$ cat src/rtl/pll_lock_sequencer.sv
// pll_lock_sequencer: supervises SB_PLL40 lock and generates the system reset.
// Holds the PLL in reset, waits for lock, debounces it and then releases sys_resetn.
// A lock timeout or a lost lock re-resets the PLL, with a bounded number of retries.
// Runs entirely on the 12 MHz reference clock.
// Optional feature macro: PLL_LOCK_STATS_EN. When it is defined, the saturating
// lock-loss counter is implemented. When it is undefined, lock_loss_cnt reads 0.
module pll_lock_sequencer #(
    parameter int unsigned PLL_RESET_CYCLES    = 16,
    parameter int unsigned LOCK_TIMEOUT_CYCLES = 12000,
    parameter int unsigned LOCK_STABLE_CYCLES  = 1024,
    parameter int unsigned MAX_RETRIES         = 3
) (
    input  logic       clk_12mhz,
    input  logic       resetn,
    input  logic       pll_locked,
    input  logic       restart,
    output logic       pll_resetb,
    output logic       sys_resetn,
    output logic       fail,
    output logic [2:0] state,
    output logic [3:0] retries,
    output logic [7:0] lock_loss_cnt
);

    localparam int unsigned MAX_A   = (PLL_RESET_CYCLES > LOCK_TIMEOUT_CYCLES) ?
                                      PLL_RESET_CYCLES : LOCK_TIMEOUT_CYCLES;
    localparam int unsigned MAX_P   = (MAX_A > LOCK_STABLE_CYCLES) ? MAX_A : LOCK_STABLE_CYCLES;
    localparam int unsigned TIMER_W = $clog2(MAX_P) + 1;

    typedef enum logic [2:0] {
        ST_PLLRST    = 3'd0,
        ST_WAIT_LOCK = 3'd1,
        ST_STABLE    = 3'd2,
        ST_RUN       = 3'd3,
        ST_FAIL      = 3'd4
    } state_e;

    state_e               state_q, state_d;
    logic [TIMER_W-1:0]   timer_q, timer_d;
    logic [3:0]           retries_q, retries_d;
    logic [3:0]           retries_inc;
    logic                 pll_resetb_q, pll_resetb_d;
    logic                 sys_resetn_q, sys_resetn_d;
    logic                 fail_q, fail_d;
    logic [1:0]           sync_q;
    logic                 lk;
    logic                 loss_evt_c;

    // Two-flop synchroniser for the asynchronous PLL lock output
    always_ff @(posedge clk_12mhz or negedge resetn) begin
        if (!resetn) begin
            sync_q <= 2'b00;
        end else begin
            sync_q <= {sync_q[0], pll_locked};
        end
    end

    assign lk          = sync_q[1];
    assign retries_inc = retries_q + 4'd1;
    assign loss_evt_c  = (state_q == ST_RUN) && !lk;

    // State, timer, retry counter and registered outputs
    always_ff @(posedge clk_12mhz or negedge resetn) begin
        if (!resetn) begin
            state_q      <= ST_PLLRST;
            timer_q      <= '0;
            retries_q    <= 4'd0;
            pll_resetb_q <= 1'b0;
            sys_resetn_q <= 1'b0;
            fail_q       <= 1'b0;
        end else begin
            state_q      <= state_d;
            timer_q      <= timer_d;
            retries_q    <= retries_d;
            pll_resetb_q <= pll_resetb_d;
            sys_resetn_q <= sys_resetn_d;
            fail_q       <= fail_d;
        end
    end

    // Next-state, timer and output decode; restart overrides every transition
    always_comb begin
        state_d   = state_q;
        retries_d = retries_q;
        timer_d   = timer_q;

        unique case (state_q)
            ST_PLLRST: begin
                // lk deliberately ignored while the PLL is held in reset
                if (timer_q == TIMER_W'(PLL_RESET_CYCLES - 1)) begin
                    state_d = ST_WAIT_LOCK;
                end
            end
            ST_WAIT_LOCK: begin
                if (lk) begin
                    state_d = ST_STABLE;
                end else if (timer_q == TIMER_W'(LOCK_TIMEOUT_CYCLES - 1)) begin
                    retries_d = retries_inc;
                    state_d   = (retries_inc == 4'(MAX_RETRIES)) ? ST_FAIL : ST_PLLRST;
                end
            end
            ST_STABLE: begin
                if (!lk) begin
                    state_d = ST_WAIT_LOCK;
                end else if (timer_q == TIMER_W'(LOCK_STABLE_CYCLES - 1)) begin
                    state_d   = ST_RUN;
                    retries_d = 4'd0;
                end
            end
            ST_RUN: begin
                if (!lk) begin
                    state_d = ST_PLLRST;
                end
            end
            ST_FAIL: begin
                state_d = ST_FAIL;
            end
            default: begin
                state_d = ST_PLLRST;
            end
        endcase

        if (restart) begin
            state_d   = ST_PLLRST;
            retries_d = 4'd0;
        end

        // Timer restarts on every state entry and only runs in timed states
        if (restart || (state_d != state_q)) begin
            timer_d = '0;
        end else if ((state_q == ST_PLLRST) || (state_q == ST_WAIT_LOCK) ||
                     (state_q == ST_STABLE)) begin
            timer_d = timer_q + TIMER_W'(1);
        end

        pll_resetb_d = (state_d == ST_WAIT_LOCK) || (state_d == ST_STABLE) ||
                       (state_d == ST_RUN);
        sys_resetn_d = (state_d == ST_RUN);
        fail_d       = (state_d == ST_FAIL);
    end

`ifdef PLL_LOCK_STATS_EN
    logic [7:0] lock_loss_q, lock_loss_d;

    // Saturating count of lock losses seen while running
    always_comb begin
        lock_loss_d = lock_loss_q;
        if (loss_evt_c && (lock_loss_q != 8'hFF)) begin
            lock_loss_d = lock_loss_q + 8'd1;
        end
    end

    // Lock-loss counter register
    always_ff @(posedge clk_12mhz or negedge resetn) begin
        if (!resetn) begin
            lock_loss_q <= 8'd0;
        end else begin
            lock_loss_q <= lock_loss_d;
        end
    end

    assign lock_loss_cnt = lock_loss_q;
`else
    logic unused_loss;
    assign unused_loss   = loss_evt_c;
    assign lock_loss_cnt = 8'd0;
`endif

    assign state      = state_q;
    assign retries    = retries_q;
    assign pll_resetb = pll_resetb_q;
    assign sys_resetn = sys_resetn_q;
    assign fail       = fail_q;

endmodule

$ cat config.mk
export PLATFORM = ihp-sg13g2
export DESIGN_NAME = pll_lock_sequencer
export DESIGN_NICKNAME = d
export VERILOG_FILES = /design/src/rtl/pll_lock_sequencer.sv
export SDC_FILE = /design/constraint.sdc
export NUM_CORES = 1
export LEC_CHECK = 0
export CORE_MARGIN = 20
export CORE_UTILIZATION = 63
export CTS_BUF_LIST = sg13g2_buf_2
export DETAILED_ROUTE_END_ITERATION = 8
export DONT_BUFFER_PORTS = 1
export GPL_TIMING_DRIVEN = 0
export PLACE_DENSITY = 0.84
export SETUP_SLACK_MARGIN = 0.2
export SYNTH_ARGS = -nofsm -noshare
export SYNTH_HDL_FRONTEND = slang
export SYNTH_SLANG_ARGS = --single-unit
$ cat constraint.sdc
create_clock -name clk_12mhz -period 1.4 [get_ports clk_12mhz]
set_input_delay 0.21 -clock clk_12mhz [delete_from_list [all_inputs] [get_ports clk_12mhz]]
set_output_delay 0.21 -clock clk_12mhz [all_outputs]
set_load 0.02 [all_outputs]
==> results of run 1 <==
[metal layers]
metal   vias up  share of wire, %
Metal5        -                 0
Metal4        0               7.9
Metal3       66                44
Metal2      591                48
Metal1      639                 -
[through the flow]
stage                     hold slack [ns]  util [%]  cell area [um^2]
after floorplan                     0.184         -              2750
after global placement              0.184      70.0              2750
after detailed placement            0.210      70.8              2770
after CTS                          0.0282      77.9              3050
after global routing              0.00369      79.6              3120
final                              0.0362      79.6              3120
[timing repair]
item,4_1_cts,5_1_grt
endpoints found under the setup margin,23,23
resized for setup,20,6
pin swaps,13,12
setup buffers,14,6
[cells by family (layout without fill, tap and decap cells)]
| family | after synthesis | count (layout) | synth area share (%) |
|---|---|---|---|
| other cells | 1 | 8 | 0.270 |
| compound gates | 18 | 18 | 7.21 |
| simple gates | 77 | 77 | 29.7 |
| flops | 26 | 26 | 47.3 |
| buf+inv | 26 | 58 | 8.56 |
| xor+xnor | 13 | 13 | 7.01 |
[final timing paths]
path	from	endpoint	slack [ns]	cells past startpoint
hold reg to reg	sync_q[0]	sync_q[1]	0.21	0
hold / removal	pll_locked	sync_q[0]	0.04	0
min in group asynchronous	resetn	timer_q[3]	0.09	0
setup reg to reg	timer_q[1]	timer_q[14]	-0.09	10
max in group asynchronous	resetn	pll_resetb	1.27	0
setup / recovery	timer_q[1]	timer_q[14]	-0.09	10
[sequential cells by signal (all words and copies together), names as in the netlist]
name        flops
sync_q          2
retries         4
fail            1
state           2
timer_q        15
sys_resetn      1
pll_resetb      1
[worst register-to-register path, delay by kind of cell, from the launching register on]
kind | cells | stage delay (ns)
buffers and inverters | 5 | 0.46
and+or+nand+nor | 3 | 0.39
DFF | 1 | 0.21
AOI/OAI and AO/OA | 2 | 0.31
[cell usage in the layout, fill, tap and decap left out]
cell	n
sg13g2_dfrbpq_2	8
sg13g2_a21oi_2	1
sg13g2_nand2_1	5
sg13g2_a221oi_1	2
sg13g2_buf_2	10
sg13g2_or4_1	1
sg13g2_inv_1	14
sg13g2_nand4_1	7
sg13g2_and4_1	3
sg13g2_or3_1	4
sg13g2_buf_8	1
sg13g2_a22oi_1	4
sg13g2_nor4_1	2
sg13g2_nand3_1	7
sg13g2_nor2_2	5
sg13g2_xor2_1	8
sg13g2_and2_1	3
sg13g2_nand2_2	2
sg13g2_or2_1	2
sg13g2_buf_1	28
sg13g2_and4_2	1
sg13g2_and3_1	1
sg13g2_tielo	8
sg13g2_nor2b_1	1
sg13g2_buf_4	2
sg13g2_o21ai_1	7
sg13g2_a21o_1	2
sg13g2_nor2_1	12
sg13g2_a21oi_1	2
sg13g2_nand2b_1	2
sg13g2_buf_16	3
sg13g2_dfrbpq_1	18
sg13g2_nor4_2	2
sg13g2_nor3_2	8
sg13g2_xnor2_1	5
sg13g2_nor3_1	8
sg13g2_nor2b_2	1
[where the power goes]
part,internal [uW],switching (uW)
Clock,89.7,153
Combinational,22.0,34.9
Sequential,1020,23.0
[area by class of cell]
| class | count | area share, % |
|---|---|---|
| inverters | 12 | 2.09 |
| multi-input cells | 108 | 38.9 |
| plain buffers | 14 | 5.47 |
| flip-flops and latches | 26 | 41.3 |
| clock inverters | 2 | 0.349 |
| tie cells | 8 | 1.86 |
| clock buffers | 6 | 1.75 |
| repair buffers | 24 | 8.26 |
==> out/results.ini, run 1 <==
[run_status]
run_status=complete, but fails checks
violated_checks=negative setup slack

[finish]
layout.cells.non_filler=200
final_layout_size_suffix_gt1_share_pct=22.0
syn_to_final_growth_pct=15.8
multi_input_area_um2=1210
ant_cells=0
n_fill_cell=150
seq_area_um2=1290
numnets_final=203

[yosys]
synthTopCellsByArea=sg13g2_dfrbpq_1, sg13g2_xor2_1, sg13g2_nor3_2, sg13g2_nor2_1, sg13g2_nor3_1
synth_top_flop_cell=sg13g2_dfrbpq_1
netlist_top_cells_count=sg13g2_dfrbpq_1, sg13g2_nor2_1, sg13g2_inv_1, sg13g2_buf_1, sg13g2_nor3_1
synth-seq-cells=26
post_synthesis_cells=161
yosys.area.top_type=sg13g2_dfrbpq_1
yosysTopAreaCellShare_pct=47.3
synth.most_common_cell=sg13g2_dfrbpq_1
yosysWarningCount=1
synth.distinct_cells=36
yosysSeqAreaShare_pct=47.3
synth_area_um2=2690
syn_avg_cell_area_um2=16.7

[setup_path]
setup.worst_path.class=reg2reg
timing.critical_path.to_type=flop
worst-path-max-fanout=8
timing.critical_path.from_type=flop
critical_path_required_ns=1.49
cp.arrival_ns=1.58
critical_path.slowest_cell=sg13g2_dfrbpq_2
cpMostUsedCell=sg13g2_buf_16
cp_top_family=buffers and inverters
crit_chain=and4_1 > buf_8 > buf_16 > nand4_1 > a21o_1 > a221oi_1 > buf_4 > buf_16 > buf_16 > nor3_2
critical_path_buf_inv_count=5
critical-path-max-stage-delay_ns=0.21

[timing]
finalWorstPathRequiredPeriod_ns=1.49
number_of_max_fanout_violations_in_the_final_report=0
fin_skew_ns=0.0160
slew_headroom_pct=90.0
timing_max_transition_violations_final=0
setup_violations=15
max_slew.worst_pin.slew_ns=0.251
final_min_period_over_clock_period_pct=107
rsz0062_at_grt=true
final.setup.worst_slack_ns=-0.0946
setup_tns_ns=-1.19
hold_viol=0
maxClockFrequency_mhz=669

[global_routing]
use_metal4_pct=0.671
number_of_global_route_vias_before_repair=1247
grt_util_metal3_pct=9.73
globalRoute.busiestLayer=Metal2
grt_remaining_overflow=0
gr-usage-all-layers_pct=6.38
largest_net_degree_at_the_start_of_global_routing=27
grt_antenna_before_repair=0
global_route.usage.metal2_pct=16.0
grt_first_pass_wirelength_mm=7.70

[job]
drv.max_cap_violation_count=0

[route]
metal2Wirelength_mm=2.37
routed_via_density=6.48
detailroute.via_count=1296
ant_nets=0
wl_metal3_mm=2.14
dr.pass1.iters=4
total_detailed_routing_wirelength_mm=4.89
detail_route.drc_violations=0
detail_route.wl_per_cell_um=24.5
route.metal4.wl_um=387
drtIter0Drc=108

[power_and_ir_drop]
design_power_total_uw=1340
p_leak_uw=0.0716
power.ir.vdd_worst_mv=3.65
p_per_area_nw_per_um2=431

[die]
die_w_um=105
effective_utilization_at_floorplan_pct=68.7
floorplan.rows=16
coreArea_um2=3920
tapcell_cnt=0
design.die.area_um2=11100
number_of_ports_placed_on_the_die_boundary=22
die_h_um=105

[placement]
portBuffers=0
pre_cts_worst_setup_slack_ns=-0.352
gp_congestion=0.479
place.detailed.hpwl_mm=3.12
dp.cells=172

[clock_network]
htreeDepth=2
ctsLongestPathBuffers=2
cts_buffers=5
root_buffer=sg13g2_buf_2
tritoncts=done
clk_transition_reported_paths_ns=0.08
cts_hold_buf=0
worst_skew_pair.late_latency_ns=0.21
cts.sinks=26

[worst_hold_path]
worst_hold_path_type=in2reg

Note: power is estimated with default switching activity, not from simulation.
==> run 2: changes to the inputs <==
CORE_UTILIZATION = 68   (was 63)
PLACE_DENSITY = 0.9   (was 0.84)
clock period = 1.8 ns   (was 1.4 ns; I/O delays follow)
==> run 2 against run 1 <==
  * The flow now finishes without violations
  * Combinational power fell by 25%
  * Sequential cell count is the same
  * Die area down 4.6%
  * Design area fell by 7.5%
  * Critical path type unchanged
  * Clock skew grew 0.0052 ns
  * Via count fell by 6.6%
  * Count of clock-buffer cells in the layout decreased by 1
  * Clock power fell by 26%
==> out/results.ini, run 2 (same netlist as run 1, synthesis figures left out) <==
[worst_hold_path]
worst_hold_path_type=in2reg
worstHoldPathCells=0  ; unchanged

[finish]
layout.core_utilization_pct=81.5  ; +2.0 points
numnets_final=187  ; -7.9%
final_layout_size_suffix_gt1_share_pct=14.8  ; -7.2 points
largest_register_ffs=15  ; unchanged
n_fill_cell=125  ; -17%
regMostFlops=timer_q
most_common_cell_after_layout_fill_and_taps_aside=sg13g2_dfrbpq_1
finish.instance_area_um2=2880  ; -7.5%
ant_cells=0  ; unchanged
layout.cells.most_common_list=sg13g2_dfrbpq_1, sg13g2_buf_1, sg13g2_nor2_1
syn_to_final_growth_pct=7.14

[global_routing]
grt_first_pass_wirelength_mm=7.14  ; -7.4%
largest_net_degree_at_the_start_of_global_routing=27  ; unchanged
number_of_global_route_vias_before_repair=1135  ; -9.0%
grt_antenna_before_repair=0  ; unchanged
gr-usage-all-layers_pct=6.08  ; -0.30 points
grt_remaining_overflow=0  ; unchanged

[die]
design.die.area_um2=10600  ; -4.6%
tapcell_cnt=0  ; unchanged
number_of_ports_placed_on_the_die_boundary=22  ; unchanged
die_h_um=103  ; -2.3%
floorplan.rows=15  ; -1
coreArea_um2=3540  ; -9.7%
die_w_um=103  ; -2.3%
effective_utilization_at_floorplan_pct=76.1  ; +7.4 points

[run_status]
run_status=complete, no violations

[timing]
slew_headroom_pct=90.2  ; +0.24 points
finalWorstPathRequiredPeriod_ns=1.52  ; +0.0225 ns
timing_max_transition_violations_final=0  ; unchanged
hold_viol=0  ; unchanged
number_of_max_fanout_violations_in_the_final_report=0  ; unchanged
maxClockFrequency_mhz=659  ; -1.5%
final_min_period_over_clock_period_pct=84.3  ; -22 points
fin_skew_ns=0.0212  ; +0.00522 ns
max_slew.worst_pin.slew_ns=0.245  ; -0.00606 ns
setup_tns_ns=0  ; +1.19 ns
setup_violations=0  ; -15
rsz0062_at_grt=false

[route]
detail_route.wl_per_cell_um=24.6  ; +0.71%
wl_metal3_mm=2.03  ; -5.2%
route.metal4.wl_um=204  ; -47%
total_detailed_routing_wirelength_mm=4.51  ; -7.8%
routed_via_density=6.61  ; +2.0%
dr.pass1.iters=4  ; unchanged
ant_nets=0  ; unchanged
metal2Wirelength_mm=2.28  ; -3.8%
detailroute.via_count=1210  ; -6.6%
drtIter0Drc=111  ; +2.8%
detail_route.drc_violations=0  ; unchanged

[clock_network]
tritoncts=done
cts.sinks=26  ; unchanged
worst_skew_pair.late_latency_ns=0.22  ; about the same
htreeDepth=2  ; unchanged
clk_transition_reported_paths_ns=0.08  ; about the same
root_buffer=sg13g2_buf_2
ctsLongestPathBuffers=2  ; unchanged
cts_hold_buf=0  ; unchanged
cts_buffers=5  ; unchanged

[power_and_ir_drop]
power.ir.vdd_worst_mv=2.74  ; -25%
p_per_area_nw_per_um2=358  ; -17%
p_leak_uw=0.0598  ; -16%

[setup_path]
worst-path-max-fanout=8  ; unchanged
timing.critical_path.to_type=flop
worst_r2r_path_depth=10  ; unchanged
critical_path_required_ns=1.89  ; +0.40 ns
cp.arrival_ns=1.61  ; +0.03 ns
timing.critical_path.from_type=flop
setup.worst_path.class=reg2reg

[job]
drv.max_cap_violation_count=0  ; unchanged

[placement]
place.detailed.hpwl_mm=3.36  ; +7.7%
gp_congestion=0.509  ; +6.4%
portBuffers=0  ; unchanged
placed_area_um2=2770  ; about the same

## run 2: cell count changes in the layout (fill, tap and decap cells not counted), moves of 2 or more
cell and delta:
sg13g2_buf_1 -12, sg13g2_dfrbpq_1 +6, sg13g2_dfrbpq_2 -6, sg13g2_buf_2 -4, sg13g2_nor2_1 +3, sg13g2_nor2_2 -3, sg13g2_buf_16 -2
## run 2: layer usage
layer / global-route usage (%) / vias up / part of all wire [%]
Metal2: 15.4 / 559 / 50
Metal4: 0.273 / 0 / 4.5
Metal5: 0 / - / 0
Metal3: 9.47 / 44 / 45
Metal1: - / 607 / -
## run 2: path summary, 6_finish.rpt
path / startpoint / to / slack, ns
worst max-delay path: timer_q[1] / timer_q[14] / 0.28
worst min-delay path: pll_locked / sync_q[0] / 0.08
worst max register to register: timer_q[1] / timer_q[14] / 0.28
worst min register to register: sync_q[0] / sync_q[1] / 0.20
max in group asynchronous: resetn / state[1] / 1.61
min in group asynchronous: resetn / timer_q[13] / 0.14
## run 2: through the flow
stage / setup slack, ns / total power (uW) / cells / hold WS [ns]
2_1_floorplan: 0.566 / 856 / 168 / 0.184
3_3_place_gp: 0.407 / 863 / 168 / 0.185
3_5_place_dp: -0.0262 / 866 / 172 / 0.186
4_1_cts: 0.201 / 1030 / 181 / 0.0791
5_1_grt: 0.226 / 1060 / 183 / 0.0479
6_report: 0.283 / 1030 / 183 / 0.0838
## run 2: where the power goes
part	switching [uW]	total (uW)	internal [uW]
clock	120	180	59.3
sequential	16.7	810	793
combinational	27.2	42.6	15.4
## run 2: what timing repair did
item | 4_1_cts | 5_1_grt
endpoints found under the setup margin | 8 | 13
setup buffers | 2 | 2
resized for setup | 3 | 4
pin swaps | 1 | 3
## run 2: cell type report
cell class | instances | area (um^2) | area share, %
sequential | 26 | 1280 | 44.3
multi-input combinational | 108 | 1180 | 40.9
buffer | 14 | 165 | 5.72
timing repair buffer | 8 | 81.6 | 2.83
inverter | 12 | 65.3 | 2.26
tie | 8 | 58.1 | 2.01
clock buffer | 5 | 45.4 | 1.57
clock inverter | 2 | 10.9 | 0.377
## run 2: worst max-delay path, cell delays in order, from the launching register on
cell and delay, ns:
sg13g2_dfrbpq_2 0.21, sg13g2_and4_1 0.18, sg13g2_buf_8 0.08, sg13g2_buf_4 0.10, sg13g2_nand4_1 0.14, sg13g2_a21o_1 0.14, sg13g2_a221oi_1 0.18, sg13g2_buf_4 0.16
sg13g2_buf_16 0.08, sg13g2_buf_8 0.08, sg13g2_nor3_2 0.04
==> run 3: changes to the inputs <==
ABC_AREA = 1   (was default)
CORE_UTILIZATION = 64   (was 68)
PLACE_DENSITY = 0.85   (was 0.9)
clock period = 1.47 ns   (was 1.8 ns; I/O delays follow)
==> run 3 against run 2 <==
  * Register-to-register slack got worse by 0.29 ns
  * The run now ends with negative setup slack unresolved
  * Worst setup slack got worse by 0.29 ns
  * Critical path type unchanged
  * Design area up 17%
  * Combinational power up 30%
  * Clock skew fell by 0.0037 ns
==> out/results.ini, run 3 <==
[run_status]
run_status=complete, but fails checks
violated_checks=negative setup slack

[yosys]
synth.distinct_cells=25  ; -31%
synth_mux_area_share_pct=0  ; unchanged
post_synthesis_cells=200  ; +24%
synth_compound_area_share_pct=4.20  ; -3.0 points
synthTopCellsByArea=sg13g2_dfrbpq_1, sg13g2_nand2_1, sg13g2_nor3_2, sg13g2_nor2_1, sg13g2_nand3_1
yosysTopAreaCellShare_pct=44.0  ; -3.3 points
syn_avg_cell_area_um2=14.5  ; -14%
netlist_top_cells_count=sg13g2_nand2_1, sg13g2_dfrbpq_1, sg13g2_nor2_1, sg13g2_inv_1, sg13g2_nand3_1
synth_comb_area_leader=simple AND/OR/NAND/NOR gates
synth.most_common_cell=sg13g2_nand2_1
yosysWarningCount=1  ; unchanged
synth-xor-area-share_pct=3.51  ; -3.5 points
synth_top_flop_cell=sg13g2_dfrbpq_1
synth-seq-cells=26  ; unchanged
yosys.area.top_type=sg13g2_dfrbpq_1
synth_area_um2=2890  ; +7.4%
yosysSeqAreaShare_pct=44.0  ; -3.3 points
yosys.area_share.simple_pct=39.6  ; +10 points

[setup_path]
worst_setup_path_startpoint=fail
timing.critical_path.to_type=flop
rrSetupSlack_ns=-0.006  ; -0.29 ns
r2r-end=timer_q[13]
timing.rr.start=fail
critical_path_required_ns=1.57  ; -0.32 ns
timing.critical_path.from_type=flop
cp.arrival_ns=1.58  ; -0.03 ns
worst_r2r_path_depth=12  ; +2
worst-path-max-fanout=7  ; -1
setup.worst_path.class=reg2reg

[route]
ant_nets=0  ; unchanged
detailroute.via_count=1530  ; +26%
route.metal4.wl_um=327  ; +60%
drtIter0Drc=95  ; -14%
routed_via_density=6.22  ; -5.9%
dr.pass1.iters=4  ; unchanged
detail_route.drc_violations=0  ; unchanged
total_detailed_routing_wirelength_mm=5.28  ; +17%
metal2Wirelength_mm=2.58  ; +13%
detail_route.wl_per_cell_um=21.5  ; -13%
wl_metal3_mm=2.37  ; +17%

[die]
tapcell_cnt=0  ; unchanged
design.die.area_um2=11500  ; +8.5%
effective_utilization_at_floorplan_pct=67.5  ; -8.6 points
number_of_ports_placed_on_the_die_boundary=22  ; unchanged
floorplan.rows=17  ; +2
coreArea_um2=4290  ; +21%
die_w_um=107  ; +4.2%
die_h_um=107  ; +4.2%

[finish]
most_common_cell_after_layout_fill_and_taps_aside=sg13g2_buf_1
n_fill_cell=159  ; +27%
numnets_final=250  ; +34%
layout.cells.most_common_list=sg13g2_buf_1, sg13g2_nand2_1, sg13g2_inv_1, sg13g2_nor2_1, sg13g2_dfrbpq_1
largest_register_ffs=15  ; unchanged
regMostFlops=timer_q
final_layout_size_suffix_gt1_share_pct=27.2  ; +12 points
ant_cells=0  ; unchanged
syn_to_final_growth_pct=16.8

[power_and_ir_drop]
p_leak_uw=0.0812  ; +36%
p_per_area_nw_per_um2=366  ; +2.3%
design_power_total_uw=1240  ; +20%
power.ir.vdd_worst_mv=2.71  ; -0.97%

[timing]
fin_skew_ns=0.0175  ; -0.00373 ns
final_min_period_over_clock_period_pct=100  ; +16 points
finalWorstPathRequiredPeriod_ns=1.48  ; -0.0409 ns
number_of_max_fanout_violations_in_the_final_report=0  ; unchanged
maxClockFrequency_mhz=677  ; +2.8%
slew_headroom_pct=90.3  ; about the same
rsz0062_at_grt=true
setup_tns_ns=-0.00738  ; -0.00738 ns
hold_viol=0  ; unchanged
timing_max_transition_violations_final=0  ; unchanged
setup_violations=2  ; +2
fin_worst_hold_slack_ns=0.0349  ; -0.0489 ns
max_slew.worst_pin.slew_ns=0.244  ; -0.000673 ns
final.setup.worst_slack_ns=-0.00626  ; -0.289 ns

[global_routing]
largest_net_degree_at_the_start_of_global_routing=27  ; unchanged
globalRoute.busiestLayer=Metal2
use_metal4_pct=0  ; -0.27 points
number_of_global_route_vias_before_repair=1340  ; +18%
grt_antenna_before_repair=0  ; unchanged
grt_remaining_overflow=0  ; unchanged
global_route.usage.metal2_pct=15.7  ; +0.30 points
gr-usage-all-layers_pct=6.25  ; +0.17 points
grt_util_metal3_pct=10.0  ; +0.58 points
grt_first_pass_wirelength_mm=7.96  ; +12%

[clock_network]
root_buffer=sg13g2_buf_2
ctsLongestPathBuffers=2  ; unchanged
worst_skew_pair.late_latency_ns=0.22  ; about the same
tritoncts=done
cts_buffers=5  ; unchanged
cts_hold_buf=0  ; unchanged
cts.sinks=26  ; unchanged
htreeDepth=2  ; unchanged
clk_transition_reported_paths_ns=0.09  ; about the same

[placement]
place.detailed.hpwl_mm=3.51  ; +4.3%
pre_cts_worst_setup_slack_ns=-0.194  ; -0.168 ns
gp_congestion=0.532  ; +4.6%
portBuffers=0  ; unchanged

[worst_hold_path]
holdCritStartpoint=pll_locked
worst_hold_path_type=in2reg
timing.hold.worst_endpoint=sync_q[0]
worstHoldPathCells=0  ; unchanged

[job]
drv.max_cap_violation_count=0  ; unchanged

run 3: changes by cell type after synthesis, sizes merged, moves of 7 or more:
cell / delta
nor2: +15
nand2: +26
nor2b: +10
nand3: +8
inv: +9
o21ai: -7
a21oi: +7
run 3: stage by stage:
| stage | utilization [%] | std cells | area [um^2] |
|---|---|---|---|
| 6_report | 78.8 | 246 | 3380 |
| 5_1_grt | 78.8 | 246 | 3380 |
| 4_1_cts | 74.3 | 228 | 3190 |
| 3_5_place_dp | 68.9 | 208 | 2960 |
| 3_3_place_gp | 68.8 | 207 | 2950 |
| 2_1_floorplan | - | 207 | 2950 |
run 3: worst max path at each step:
| stage | end | slack (ns) | depth (start not counted) |
|---|---|---|---|
| 3_3_place_gp | timer_q[12] | 0.07 | 11 |
| 5_1_grt | timer_q[13] | -0.09 | 14 |
| 3_5_place_dp | timer_q[0] | -0.19 | 13 |
| 2_1_floorplan | timer_q[2] | 0.23 | 11 |
| 4_1_cts | timer_q[2] | 0.05 | 12 |
| 6_report | timer_q[13] | -0.006 | 12 |
run 3: cell families after synthesis:
| family | count (synthesis) |
|---|---|
| AO/OA/AOI/OAI | 12 |
| XOR/XNOR | 7 |
| buffers and inverters | 31 |
| flip-flops | 26 |
| other | 1 |
| AND/OR/NAND/NOR | 123 |
run 3: layout make-up:
| cell class | count | area, um^2 | share of cell area [%] |
|---|---|---|---|
| multi-input cells | 142 | 1440 | 42.6 |
| flip-flops and latches | 26 | 1290 | 38.2 |
| repair buffers | 32 | 288 | 8.54 |
| inverters | 21 | 134 | 3.97 |
| plain buffers | 10 | 111 | 3.28 |
| tie cells | 8 | 58.1 | 1.72 |
| clock buffers | 5 | 45.4 | 1.34 |
| clock inverters | 2 | 10.9 | 0.322 |
run 3: power by group:
group          switching (uW)  internal (uW)  total, uW
Clock                     149           72.7        222
Combinational            29.3           26.1       55.4
Sequential               5.05            954        959
run 3: metal layers:
metal   vias up  part of all wire (%)
Metal5        -                  0.17
Metal4        2                   6.2
Metal3       76                    45
Metal2      704                    49
Metal1      748                     -
run 3: critical path: stages, from the launching register on:
cell	delay (ns)
sg13g2_dfrbpq_2	0.28
sg13g2_inv_4	0.05
sg13g2_nand3_1	0.16
sg13g2_nor3_2	0.13
sg13g2_nor2b_2	0.15
sg13g2_nor2_2	0.05
sg13g2_nand3_1	0.06
sg13g2_nand2_2	0.06
sg13g2_nor2_2	0.11
sg13g2_buf_1	0.09
sg13g2_buf_2	0.08
sg13g2_nand3_1	0.08
sg13g2_nand2_1	0.06
run 3: timing repair:
item / in CTS / in global routing
gates resized for setup: 15 / 14
setup buffers: 13 / 18
setup endpoints to repair: 19 / 20
hold endpoints to repair: 0 / 0
pin swaps: 6 / 6
